File: src/rtl/prenc_rr_arb_pkg.sv
// Shared types and helpers for the prenc_rr_arb registered priority arbiter.
// Imported by the interface, the encoder core and the arbiter top.
package prenc_pkg;

  typedef enum logic {IDLE = 1'b0, GRANT = 1'b1} arb_state_t;

  localparam logic MODE_FIXED = 1'b0;
  localparam logic MODE_RR    = 1'b1;

  // Index width that stays at least one bit wide for degenerate sizes.
  function automatic int idx_width(input int n);
    return (n < 2) ? 1 : $clog2(n);
  endfunction

endpackage

File: src/rtl/prenc_rr_arb_if.sv
// Request/grant bundle between request sources (master) and the arbiter (slave).
interface prenc_rr_arb_if #(parameter int N = 8);
  import prenc_pkg::*;

  localparam int IW = idx_width(N);

  logic [N-1:0]  req;
  logic          mode_rr;
  logic          gnt_ready;
  logic          gnt_valid;
  logic [IW-1:0] gnt_idx;
  logic [N-1:0]  gnt_onehot;
  logic [IW-1:0] rr_ptr;

  modport master (
    output req, mode_rr, gnt_ready,
    input  gnt_valid, gnt_idx, gnt_onehot, rr_ptr
  );

  modport slave (
    input  req, mode_rr, gnt_ready,
    output gnt_valid, gnt_idx, gnt_onehot, rr_ptr
  );

endinterface

File: src/rtl/prenc_rr_arb_core.sv
// Combinational priority encoder: index of the highest set bit plus an any flag.
module prenc_core
  import prenc_pkg::*;
#(
  parameter  int N  = 8,
  localparam int IW = idx_width(N)
) (
  input  logic [N-1:0]  vec,
  output logic [IW-1:0] idx,
  output logic          any
);

  // Ascending scan so the last (highest) set bit wins.
  always_comb begin
    idx = '0;
    any = 1'b0;
    for (int i = 0; i < N; i++) begin
      if (vec[i]) begin
        idx = IW'(i);
        any = 1'b1;
      end
    end
  end

endmodule

File: src/rtl/prenc_rr_arb.sv
// Registered fixed-priority / round-robin arbiter with a valid/ready grant.
// A held grant is stable until accepted; accepts re-arbitrate in the same cycle.
module prenc_rr_arb
  import prenc_pkg::*;
#(
  parameter int N = 8
) (
  input  logic           clk,
  input  logic           rst,
  prenc_rr_arb_if.slave  bus
);

  localparam int IW = idx_width(N);

  arb_state_t    state_q, state_d;
  logic          gnt_valid_q, gnt_valid_d;
  logic [IW-1:0] gnt_idx_q, gnt_idx_d;
  logic [N-1:0]  gnt_onehot_q, gnt_onehot_d;
  logic [IW-1:0] rr_ptr_q, rr_ptr_d;

  logic            accept;
  int              rot;
  logic [2*N-1:0]  dbl_req;
  logic [N-1:0]    rot_req;
  logic [IW-1:0]   enc_idx;
  logic            enc_any;
  logic [IW-1:0]   win_idx;

  // Pointer moves first so re-arbitration after an accept sees the new priority.
  // Rotating left by N-1-ptr puts the pointer's line on the encoder's top bit.
  always_comb begin
    accept   = (state_q == GRANT) && bus.gnt_ready;
    rr_ptr_d = rr_ptr_q;
    if (accept && (bus.mode_rr == MODE_RR)) begin
      rr_ptr_d = (gnt_idx_q == '0) ? IW'(N - 1) : gnt_idx_q - IW'(1);
    end
    rot     = (bus.mode_rr == MODE_RR) ? (N - 1 - int'(rr_ptr_d)) : 0;
    dbl_req = {bus.req, bus.req} << rot;
    rot_req = dbl_req[2*N-1:N];
  end

  prenc_core #(.N(N)) u_core (
    .vec (rot_req),
    .idx (enc_idx),
    .any (enc_any)
  );

  always_comb begin
    win_idx      = IW'((int'(enc_idx) + N - rot) % N);
    state_d      = state_q;
    gnt_valid_d  = gnt_valid_q;
    gnt_idx_d    = gnt_idx_q;
    gnt_onehot_d = gnt_onehot_q;
    if ((state_q == IDLE) || accept) begin
      if (enc_any) begin
        state_d      = GRANT;
        gnt_valid_d  = 1'b1;
        gnt_idx_d    = win_idx;
        gnt_onehot_d = N'(1) << win_idx;
      end else begin
        state_d      = IDLE;
        gnt_valid_d  = 1'b0;
        gnt_onehot_d = '0;
      end
    end
  end

  always_ff @(posedge clk) begin
    if (rst) begin
      state_q      <= IDLE;
      gnt_valid_q  <= 1'b0;
      gnt_idx_q    <= '0;
      gnt_onehot_q <= '0;
      rr_ptr_q     <= IW'(N - 1);
    end else begin
      state_q      <= state_d;
      gnt_valid_q  <= gnt_valid_d;
      gnt_idx_q    <= gnt_idx_d;
      gnt_onehot_q <= gnt_onehot_d;
      rr_ptr_q     <= rr_ptr_d;
    end
  end

  assign bus.gnt_valid  = gnt_valid_q;
  assign bus.gnt_idx    = gnt_idx_q;
  assign bus.gnt_onehot = gnt_onehot_q;
  assign bus.rr_ptr     = rr_ptr_q;

endmodule

File: src/flat_wrapper.sv
// flat-port wrapper written by rule: the top's interface ports become plain ports
module prenc_rr_arb_flat import prenc_pkg::*;
#(
  parameter int N = 8
)
  (clk, rst, bus_req, bus_mode_rr, bus_gnt_ready, bus_gnt_valid, bus_gnt_idx, bus_gnt_onehot, bus_rr_ptr);
  prenc_rr_arb_if #(.N(N)) bus_i ();
  input  logic clk;
  input  logic rst;
  input wire logic [$bits(bus_i.req)-1:0] bus_req;
  input wire logic [$bits(bus_i.mode_rr)-1:0] bus_mode_rr;
  input wire logic [$bits(bus_i.gnt_ready)-1:0] bus_gnt_ready;
  output wire logic [$bits(bus_i.gnt_valid)-1:0] bus_gnt_valid;
  output wire logic [$bits(bus_i.gnt_idx)-1:0] bus_gnt_idx;
  output wire logic [$bits(bus_i.gnt_onehot)-1:0] bus_gnt_onehot;
  output wire logic [$bits(bus_i.rr_ptr)-1:0] bus_rr_ptr;
  assign bus_i.req = bus_req;
  assign bus_i.mode_rr = bus_mode_rr;
  assign bus_i.gnt_ready = bus_gnt_ready;
  assign bus_gnt_valid = bus_i.gnt_valid;
  assign bus_gnt_idx = bus_i.gnt_idx;
  assign bus_gnt_onehot = bus_i.gnt_onehot;
  assign bus_rr_ptr = bus_i.rr_ptr;
  prenc_rr_arb #(.N(N)) u_core (.clk(clk), .rst(rst), .bus(bus_i));
endmodule
File: config.mk
export PLATFORM = asap7
export DESIGN_NAME = prenc_rr_arb_flat
export DESIGN_NICKNAME = d
export VERILOG_FILES = /design/src/rtl/prenc_rr_arb_pkg.sv /design/src/rtl/prenc_rr_arb_if.sv /design/src/rtl/prenc_rr_arb_core.sv /design/src/rtl/prenc_rr_arb.sv /design/src/flat_wrapper.sv
export SDC_FILE = /design/constraint.sdc
export NUM_CORES = 1
export LEC_CHECK = 0
export BUFFER_PORTS_ARGS = -buffer_cell BUFx2_ASAP7_75t_R
export CORE_UTILIZATION = 40
export CORNER = BC
export DETAILED_ROUTE_END_ITERATION = 6
export GPL_ROUTABILITY_DRIVEN = 0
export HOLD_SLACK_MARGIN = 8.0
export MAX_ROUTING_LAYER = M5
export SKIP_CTS_REPAIR_TIMING = 1
export SYNTH_ARGS = -nofsm -noshare
export SYNTH_HDL_FRONTEND = slang
export SYNTH_SLANG_ARGS = --single-unit
export TNS_END_PERCENT = 10
File: constraint.sdc
# times in ps, capacitances in fF
create_clock -name clk -period 410 [get_ports clk]
set_input_delay 82 -clock clk [delete_from_list [all_inputs] [get_ports clk]]
set_output_delay 82 -clock clk [all_outputs]
set_load 1 [all_outputs]
==> impl_metrics.csv, run 1 <==
group,metric,value,unit
synthesis,synthTopCellsByArea,"DFFHQNx1, AO21x1, AND3x1",
synthesis,synth_cells,157,
synthesis,syn_nets,170,
drt,firstDrtPassIters,2,
drt,drt-wirelength-per-cell,1.51,um
worst_setup_path,start_kind,"input port",
clock_network,clock_sinks,15,
die,core-area,43.0,um2
die,row_count,24,
clock_network,clk_path_buf_depth,2,
synthesis,ys_ff_latch,15,
timing,finalHoldViolCount,0,
worst_setup_path,cp.required,442,ps
timing,fmax,2730,MHz
worst_setup_path,end_kind,"register",
power,p_per_area,9500,nW/um2
clock_network,htreeDepth,1,
power,ir_drop,1.78,mV
power,power,0.202,mW
timing,slew_headroom,81.7,%
drt,drt-total-wl,349,um
finish,n_antenna_cell,0,
finish,fin_area,21.3,um2
drt,vias_per_cell,6.43,
global_route,gr-total-overflow,0,
placement,placed_area,20.8,um2
die,start_util,41.6,%
drt,vias,1486,
worst_setup_path,crit_arrival,398,ps
global_route,grt_pass1_wl,573,um
die,die_h,8.69,um
synthesis,seq_area_frac_synth,24.4,%
timing,timing.final.crit_period,366,ps
timing,worstMarginPinSlew,58.6,ps
drt,drt_iter0_markers,16,
die,ios,27,
timing,post-route-period-util,89.3,%
worst_setup_path,worstPathMaxFanout,9,
timing,clock_skew,2.60,ps
power,clock_power_share,22.2,%
synthesis,ys.warnings.count,1,
clock_network,numCtsBuffers,3,
run_status,status,"finished clean",
global_route,grt_use_total,7.38,%
timing,hold_ws,44.1,ps
power,seqPwrFrac,33.3,%
synthesis,netlist.area_leader.share,24.4,%
power,p_sw,0.0663,mW
clock_network,clock-root-buffer,"BUFx2",
finish,drive_gt1_share,37.2,%
drt,drc_errors,0,
worst_setup_path,crit_type,"in2reg",
placement,hpwl,294,um
timing,slew_violations,0,
timing,fin_tns_setup,0,ps
clock_network,clock_latency,32,ps
global_route,grt_pass1_vias,1357,
min_path,min_path_type,"reg2reg",
timing,rsz0062_at_grt,"false",
clock_network,clkTransAtPathRegs,21,ps
placement,port_buffers,26,
synthesis,netlist_area,17.9,um2
synthesis,syn_area_per_cell,0.114,um2
finish,area_growth,18.7,%
clock_network,cts_tree,"done",
power,swShare,32.8,%
power,intPower,0.136,mW
timing,setup_viol,0,
drt,antenna_left,0,
finish,layout.nets,197,
run,cap_violations,0,
power,combPwrFrac,44.5,%
global_route,grt_max_degree,10,
synthesis,ys_types,33,
power,p_leak,13.5,nW
die,die-width,8.69,um
synthesis,synth_top_cell_by_area,"DFFHQNx1",
die,fp.dieArea,75.6,um2
## worst max-delay path, cell delays in order
cell	delay (ps)
BUFx2	19
INVx2	13
OR4x2	42
AND3x1	18
OR3x2	29
OA211x2	27
AO21x1	18
OR4x1	27
AND3x1	18
FAx1	53
AND2x2	28
AO32x1	23
## cell type report
class	count	area, um2
flip-flops and latches	15	4.37
well taps	48	1.40
fillers	254	21.8
multi-input cells	113	11.9
clock buffers	4	0.452
repair buffers	29	2.16
inverters	22	0.991
## synth_stat cells (all sizes together)
cell	count
INV	22
OA211	9
DFFHQN	15
AND2	7
XNOR2	6
OR2	2
NAND3	1
AOI21	3
BUF	7
OR4	3
AND3	14
XOR2	1
NOR2	6
NOR3	2
OAI21	4
NAND2	3
FA	1
OR3	12
AO22	1
AO21	19
AND4	4
AO32	9
OA21	6
## kinds of logic (layout without fill, tap and decap cells)
family                   after synthesis  count (layout)  share of synthesized area (%)
AND/OR/NAND/NOR                       54              54                           28.9
AO/OA/AOI/OAI                         51              51                           29.9
buffers and inverters                 29              55                           9.19
flip-flops                            15              15                           24.4
XOR/XNOR                               7               7                           6.51
adder cells (fa/ha/maj)                1               1                           1.14
## through the flow
| step | std cells | util [%] | setup slack, ps |
|---|---|---|---|
| after floorplan | 157 | - | 30.4 |
| after global placement | 227 | 48.4 | 7.91 |
| after detailed placement | 227 | 48.4 | 3.53 |
| after CTS | 231 | 49.4 | 45.2 |
| after global routing | 231 | 49.4 | 36.3 |
| final | 231 | 49.4 | 43.9 |
## layer usage
layer	up-vias	part of all wire, %	GRT usage (%)	wire [um]
M4	15	6.3	1.94	22
M7	-	0	-	0
M6	0	0	-	0
M2	788	42	12.7	147
M1	608	-	-	-
M3	75	48	11.4	167
M5	0	3.2	1.41	11
## state kept, by name, indices dropped and copies added, names as in the netlist
signal and count:
u_core.bus.gnt_onehot 8, u_core.bus.gnt_idx 3, u_core.bus.rr_ptr 3, u_core.state_q 1
## power groups by stage
| stage | sequential (mW) | clock [mW] | combinational [mW] |
|---|---|---|---|
| 2_1_floorplan | 0.0691 | 0 | 0.0766 |
| 5_1_grt | 0.0677 | 0.0469 | 0.0938 |
| 3_5_place_dp | 0.0696 | 0 | 0.0898 |
| 4_1_cts | 0.0674 | 0.0454 | 0.0901 |
| 6_report | 0.0674 | 0.0448 | 0.0899 |
| 3_3_place_gp | 0.0696 | 0 | 0.0894 |
## placed cells by master (no fill, tap or decap), types with 4 or more instances in the layout
master,n
BUFx2,29
INVx1,20
AO21x1,18
DFFHQNx1,15
AND3x1,14
OR3x1,10
AO32x1,9
OA211x2,9
OA21x2,6
AND2x2,6
NOR2x1,6
AND4x1,4
OAI21x1,4
## worst paths after layout
kind / cells after the start / from / slack (ps) / end
worst max-delay path: 12 / bus_mode_rr / 44 / u_core.bus.gnt_onehot[7]
worst min-delay path: 2 / u_core.bus.gnt_onehot[2] / 44 / u_core.bus.gnt_onehot[2]
worst max register to register: 11 / u_core.bus.gnt_idx[0] / 45 / u_core.bus.gnt_onehot[7]
worst min register to register: 2 / u_core.bus.gnt_onehot[2] / 44 / u_core.bus.gnt_onehot[2]
Power figures use the tool's default switching activity.
==> run 2, diff against run 1 <==
--- a/config.mk
+++ b/config.mk
@@ -6,14 +6,16 @@
 export NUM_CORES = 1
 export LEC_CHECK = 0
 export BUFFER_PORTS_ARGS = -buffer_cell BUFx2_ASAP7_75t_R
-export CORE_UTILIZATION = 40
+export CELL_PAD_IN_SITES_DETAIL_PLACEMENT = 0
+export CELL_PAD_IN_SITES_GLOBAL_PLACEMENT = 2
+export CORE_UTILIZATION = 34
 export CORNER = BC
 export DETAILED_ROUTE_END_ITERATION = 6
 export GPL_ROUTABILITY_DRIVEN = 0
 export HOLD_SLACK_MARGIN = 8.0
 export MAX_ROUTING_LAYER = M5
+export PLACE_DENSITY = 0.8
 export SKIP_CTS_REPAIR_TIMING = 1
 export SYNTH_ARGS = -nofsm -noshare
 export SYNTH_HDL_FRONTEND = slang
 export SYNTH_SLANG_ARGS = --single-unit
-export TNS_END_PERCENT = 10
==> run 2 against run 1 <==
  * Cell area increased by 0.55%
  * Via count shrank 2.0%
  * Sequential power hardly changed
  * Worst hold slack worse by 0.46 ps
  * Clock power about the same
  * Flip-flop and latch count unchanged
  * Fmax up 0.24%
  * Critical path depth down 1
  * First-iteration DRC count shrank 13%
  * Highest routed layer unchanged
==> impl_metrics.csv, run 2 (synthesis gave the netlist of run 1 again) <==
group,metric,value,unit
run_status,status,"finished clean",
placement,dp.cells,231,
worst_setup_path,reg2regPathDepth,11,
min_path,min_path_cells,2,
power,clock_power_share,22.3,%
min_path,min_from,"u_core.bus.gnt_onehot[6]",
placement,hpwl,306,um
drt,drt-wirelength-per-cell,1.54,um
worst_setup_path,start_kind,"register",
worst_setup_path,critPathBufInv,0,
worst_setup_path,slowest_delay,55,ps
timing,post-route-period-util,89.1,%
power,seqPwrFrac,33.2,%
power,p_sw,0.0668,mW
timing,slew_headroom,81.8,%
timing,fin_tns_setup,0,ps
finish,multi_input_area,11.9,um2
die,die-width,9.26,um
worst_setup_path,rr_endpoint,"u_core.bus.gnt_onehot[3]",
finish,finish.utilization,42.4,%
worst_setup_path,crit_top_cell,"AND3x1",
drt,firstDrtPassIters,2,
finish,instances_no_fill,235,
worst_setup_path,cp_top_family,"simple AND/OR/NAND/NOR gates",
timing,setup_viol,0,
clock_network,clock_sinks,15,
finish,largest_reg_flops,8,
timing,clock_skew,3.22,ps
clock_network,clock_latency,33,ps
power,combPwrFrac,44.5,%
drt,drc_errors,0,
finish,fillCellCount,276,
die,die_h,9.26,um
worst_setup_path,crit_chain,"XNOR2x1, OR4x2, AND3x1, OR3x2, OA211x2, AO21x1, OR4x1, AND3x1, FAx1, AND2x2, AO32x1",
die,fp.dieArea,85.7,um2
clock_network,cts_tree,"done",
clock_network,numCtsBuffers,3,
worst_setup_path,cpMaxStageDelayCell,"DFFHQNx1",
drt,vias_per_cell,6.20,
die,ios,27,
global_route,grt_pass1_wl,588,um
finish,drive_gt1_share,37.2,%
finish,seqCellArea,4.37,um2
timing,fmax,2740,MHz
drt,drt-total-wl,362,um
power,p_leak,13.5,nW
timing,rsz0062_at_grt,"false",
finish,n_antenna_cell,0,
worst_setup_path,worstPathMaxFanout,9,
timing,worstMarginPinSlew,58.3,ps
clock_network,clock-root-buffer,"BUFx2",
die,start_util,35.5,%
power,intPower,0.136,mW
power,ir_drop,1.51,mV
worst_setup_path,crit_type,"reg2reg",
min_path,min_path_type,"reg2reg",
worst_setup_path,cp.required,445,ps
clock_network,clk_path_buf_depth,2,
finish,final_common_cell,"BUFx2",
finish,area_growth,19.4,%
finish,mostFrequentLayoutCells,"BUFx2, INVx1, AO21x1",
min_path,worstHoldEndpoint,"u_core.bus.gnt_onehot[6]",
placement,port_buffers,26,
worst_setup_path,r2r_slack,45,ps
clock_network,htreeDepth,1,
global_route,grt_max_degree,10,
finish,layout.nets,197,
worst_setup_path,end_kind,"register",
die,row_count,26,
worst_setup_path,r2r_start,"u_core.bus.gnt_idx[0]",
timing,slew_violations,0,
drt,vias,1457,
drt,antenna_left,0,
power,swShare,33.0,%
global_route,gr-total-overflow,0,
clock_network,clkTransAtPathRegs,22,ps
global_route,grt_pass1_vias,1353,
run,cap_violations,0,
die,core-area,50.4,um2
power,p_per_area,9470,nW/um2
timing,finalHoldViolCount,0,
timing,timing.final.crit_period,365,ps
drt,drt_iter0_markers,14,
global_route,grt_use_total,6.72,%
worst_setup_path,crit_arrival,400,ps
==> run 2: cell counts in the layout (fill, tap and decap cells not counted) <==
No cell type changed its count.
==> run 2: worst max path at each step <==
stage,endpoint,from,depth (start not counted),slack [ps]
2_1_floorplan,u_core.bus.gnt_onehot[3],bus_mode_rr,12,30
3_3_place_gp,u_core.bus.gnt_onehot[3],bus_mode_rr,12,7
3_5_place_dp,u_core.bus.gnt_onehot[3],bus_mode_rr,12,2
4_1_cts,u_core.bus.gnt_onehot[3],u_core.bus.gnt_idx[0],11,44
5_1_grt,u_core.bus.gnt_onehot[3],u_core.bus.gnt_idx[0],11,36
6_report,u_core.bus.gnt_onehot[3],u_core.bus.gnt_idx[0],11,45
==> run 2: power groups by stage <==
stage	combinational (mW)	sequential, mW	clock (mW)
floorplan	0.0766	0.0691	0
global placement	0.0899	0.0695	0
detailed placement	0.0901	0.0696	0
CTS	0.0903	0.0673	0.0458
global route	0.0941	0.0676	0.0473
finish	0.0901	0.0673	0.0451
==> run 2: through the flow <==
step,hold slack (ps),power (mW),setup slack (ps),instance area (um2)
after floorplan,44.9,0.146,30.4,17.9
after global placement,43.3,0.159,7.23,20.9
after detailed placement,43.3,0.160,1.61,20.9
after CTS,43.8,0.203,44.2,21.4
after global routing,44.8,0.209,35.9,21.4
final,43.7,0.202,44.8,21.4
==> run 2: cell type report <==
| class | instances | share of cell area [%] |
|---|---|---|
| timing repair buffer | 29 | 10.1 |
| sequential | 15 | 20.4 |
| inverter | 22 | 4.64 |
| tap | 52 | 7.09 |
| multi-input combinational | 113 | 55.6 |
| clock buffer | 4 | 2.11 |
==> run 2: routing by layer <==
metal	share of wire, %	GRT usage [%]	up-vias	routed length (um)
M2	43	11.6	758	154
M4	5.5	1.70	17	20
M3	48	9.90	73	173
M1	-	-	609	-
M6	0	-	0	0
M7	0	-	-	0
M5	3.9	1.92	0	14
==> run 2: tightest hold or removal path: cells and delay by family, from the launching register on <==
| kind | cells | cell delay, ps |
|---|---|---|
| AOI/OAI and AO/OA | 1 | 14 |
| buffers and inverters | 1 | 7 |
| DFF | 1 | 37 |
==> run 3, diff against run 2 <==
--- a/config.mk
+++ b/config.mk
@@ -8,13 +8,13 @@
 export BUFFER_PORTS_ARGS = -buffer_cell BUFx2_ASAP7_75t_R
 export CELL_PAD_IN_SITES_DETAIL_PLACEMENT = 0
 export CELL_PAD_IN_SITES_GLOBAL_PLACEMENT = 2
-export CORE_UTILIZATION = 34
+export CORE_UTILIZATION = 37
 export CORNER = BC
 export DETAILED_ROUTE_END_ITERATION = 6
 export GPL_ROUTABILITY_DRIVEN = 0
 export HOLD_SLACK_MARGIN = 8.0
 export MAX_ROUTING_LAYER = M5
-export PLACE_DENSITY = 0.8
+export PLACE_DENSITY = 0.86
 export SKIP_CTS_REPAIR_TIMING = 1
 export SYNTH_ARGS = -nofsm -noshare
 export SYNTH_HDL_FRONTEND = slang
==> constraint.sdc (replaced) <==
# times in ps, capacitances in fF
create_clock -name clk -period 448 [get_ports clk]
set_input_delay 89.6 -clock clk [delete_from_list [all_inputs] [get_ports clk]]
set_output_delay 89.6 -clock clk [all_outputs]
set_load 1 [all_outputs]
==> run 3 against run 2 <==
  * Clock power shrank 8.9%
  * Setup slack gained 30 ps
  * Routed wire length shrank 4.4%
  * Power shrank 9.0%
  * Die area shrank 6.4%
  * Register-to-register slack gained 37 ps
  * Largest cell class unchanged
  * Highest routed layer unchanged
==> impl_metrics.csv, run 3 (synthesis gave the netlist of run 1 again) <==
group,metric,value,unit
worst_setup_path,slowest_delay,53,ps
clock_network,clock-root-buffer,"BUFx2",
clock_network,clk_path_buf_depth,2,
worst_setup_path,cpMaxStageDelayCell,"FAx1",
finish,drive_gt1_share,36.5,%
worst_setup_path,rr_endpoint,"u_core.bus.gnt_onehot[7]",
finish,instances_no_fill,231,
drt,drc_errors,0,
global_route,m2_usage,12.4,%
run_status,status,"finished clean",
global_route,grt_use_total,7.30,%
worst_setup_path,r2r_slack,82,ps
global_route,grtUsagem3,11.4,%
min_path,min_path_type,"reg2reg",
placement,port_buffers,26,
die,row_count,25,
worst_setup_path,end_kind,"register",
finish,area_growth,18.1,%
global_route,grt_pass1_vias,1416,
timing,rsz0062_at_grt,"false",
drt,firstDrtPassIters,2,
worst_setup_path,crit_chain,"BUFx2, INVx2, OR4x2, AND3x1, OR3x2, OA211x2, AO21x1, OR4x1, AND3x1, FAx1, AND2x2, AO32x1",
clock_network,cts_tree,"done",
finish,n_antenna_cell,0,
global_route,grt.busiest_layer,"M2",
timing,finalHoldViolCount,0,
power,p_leak,13.4,nW
timing,fmax,2680,MHz
drt,drt-total-wl,346,um
clock_network,clock_sinks,15,
timing,slew_violations,0,
worst_setup_path,crit_arrival,405,ps
clock_network,htreeDepth,1,
finish,layout.nets,195,
die,start_util,38.4,%
global_route,grt_max_degree,12,
die,die_h,8.96,um
worst_setup_path,start_kind,"input port",
drt,vias_per_cell,6.35,
timing,slew_headroom,80.7,%
drt,antenna_left,0,
worst_setup_path,cp.required,480,ps
finish,largest_reg_flops,8,
timing,timing.final.crit_period,373,ps
min_path,worstHoldEndpoint,"u_core.bus.gnt_onehot[1]",
finish,final_common_cell,"BUFx2",
power,ir_drop,1.83,mV
clock_network,clock_latency,32,ps
placement,hpwl,291,um
worst_setup_path,crit_type,"in2reg",
timing,clock_skew,2.07,ps
worst_setup_path,r2r_start,"u_core.bus.gnt_idx[0]",
clock_network,clkTransAtPathRegs,21,ps
timing,worstMarginPinSlew,61.7,ps
die,core-area,46.7,um2
clock_network,numCtsBuffers,3,
finish,mostFrequentLayoutCells,"BUFx2, INVx1, AO21x1",
die,fp.dieArea,80.3,um2
die,die-width,8.96,um
timing,fin_tns_setup,0,ps
timing,hold_ws,43.5,ps
worst_setup_path,crit_top_cell,"AND3x1",
finish,fillCellCount,278,
power,power,0.184,mW
die,ios,27,
timing,setup_viol,0,
worst_setup_path,reg2regPathDepth,11,
drt,drt-wirelength-per-cell,1.50,um
power,p_per_area,8710,nW/um2
global_route,m4_usage,2.05,%
worst_setup_path,worstPathMaxFanout,9,
global_route,grt_pass1_wl,592,um
min_path,min_from,"u_core.bus.gnt_onehot[1]",
min_path,min_path_cells,2,
timing,post-route-period-util,83.2,%
run,cap_violations,0,
global_route,gr-total-overflow,0,
placement,dp.cells,227,
drt,vias,1468,
finish,multi_input_area,11.9,um2
drt,drt_iter0_markers,30,
finish,seqCellArea,4.37,um2
run 3: cell type report:
| type | instances | share of cell area, % |
|---|---|---|
| multi-input cells | 113 | 56.2 |
| flip-flops and latches | 15 | 20.7 |
| repair buffers | 27 | 9.37 |
| well taps | 50 | 6.89 |
| inverters | 22 | 4.69 |
| clock buffers | 4 | 2.14 |
run 3: power breakdown:
group	switching, mW	total [mW]	internal [mW]
Clock	0.0171	0.0411	0.0241
Combinational	0.0399	0.0815	0.0416
Sequential	0.00355	0.0616	0.0581
Total	0.0605	0.184	0.124
run 3: how the worst max path moves through the flow:
stage | slack [ps] | end | start | cells after the start
after floorplan | 61 | u_core.bus.gnt_onehot[3] | bus_mode_rr | 12
after global placement | 38 | u_core.bus.gnt_onehot[3] | bus_gnt_ready | 12
after detailed placement | 36 | u_core.bus.gnt_onehot[3] | bus_mode_rr | 12
after CTS | 77 | u_core.bus.gnt_onehot[3] | bus_mode_rr | 12
after global routing | 63 | u_core.bus.gnt_onehot[7] | bus_mode_rr | 12
final | 75 | u_core.bus.gnt_onehot[7] | bus_mode_rr | 12
run 3: metrics by stage:
step           utilization [%]  setup slack [ps]  instance area, um2
2_1_floorplan                -              60.8                17.9
3_3_place_gp              44.4              38.5                20.7
3_5_place_dp              44.4              36.0                20.7
4_1_cts                   45.3              77.5                21.2
5_1_grt                   45.3              63.3                21.2
6_report                  45.3              75.1                21.2
run 3: per-layer routing:
metal  wire [um]  vias to the layer above
M4            28                       14
M6             0                        0
M7             0                        -
M3           171                       71
M1             -                      604
M5            10                        0
M2           136                      779
run 3: worst max-delay path: cells and delay by family:
family                   cells  cell delay, ps
adder cells (fa/ha/maj)      1              53
AO/OA/AOI/OAI                3              67
buffers and inverters        2              32
AND/OR/NAND/NOR              6             161
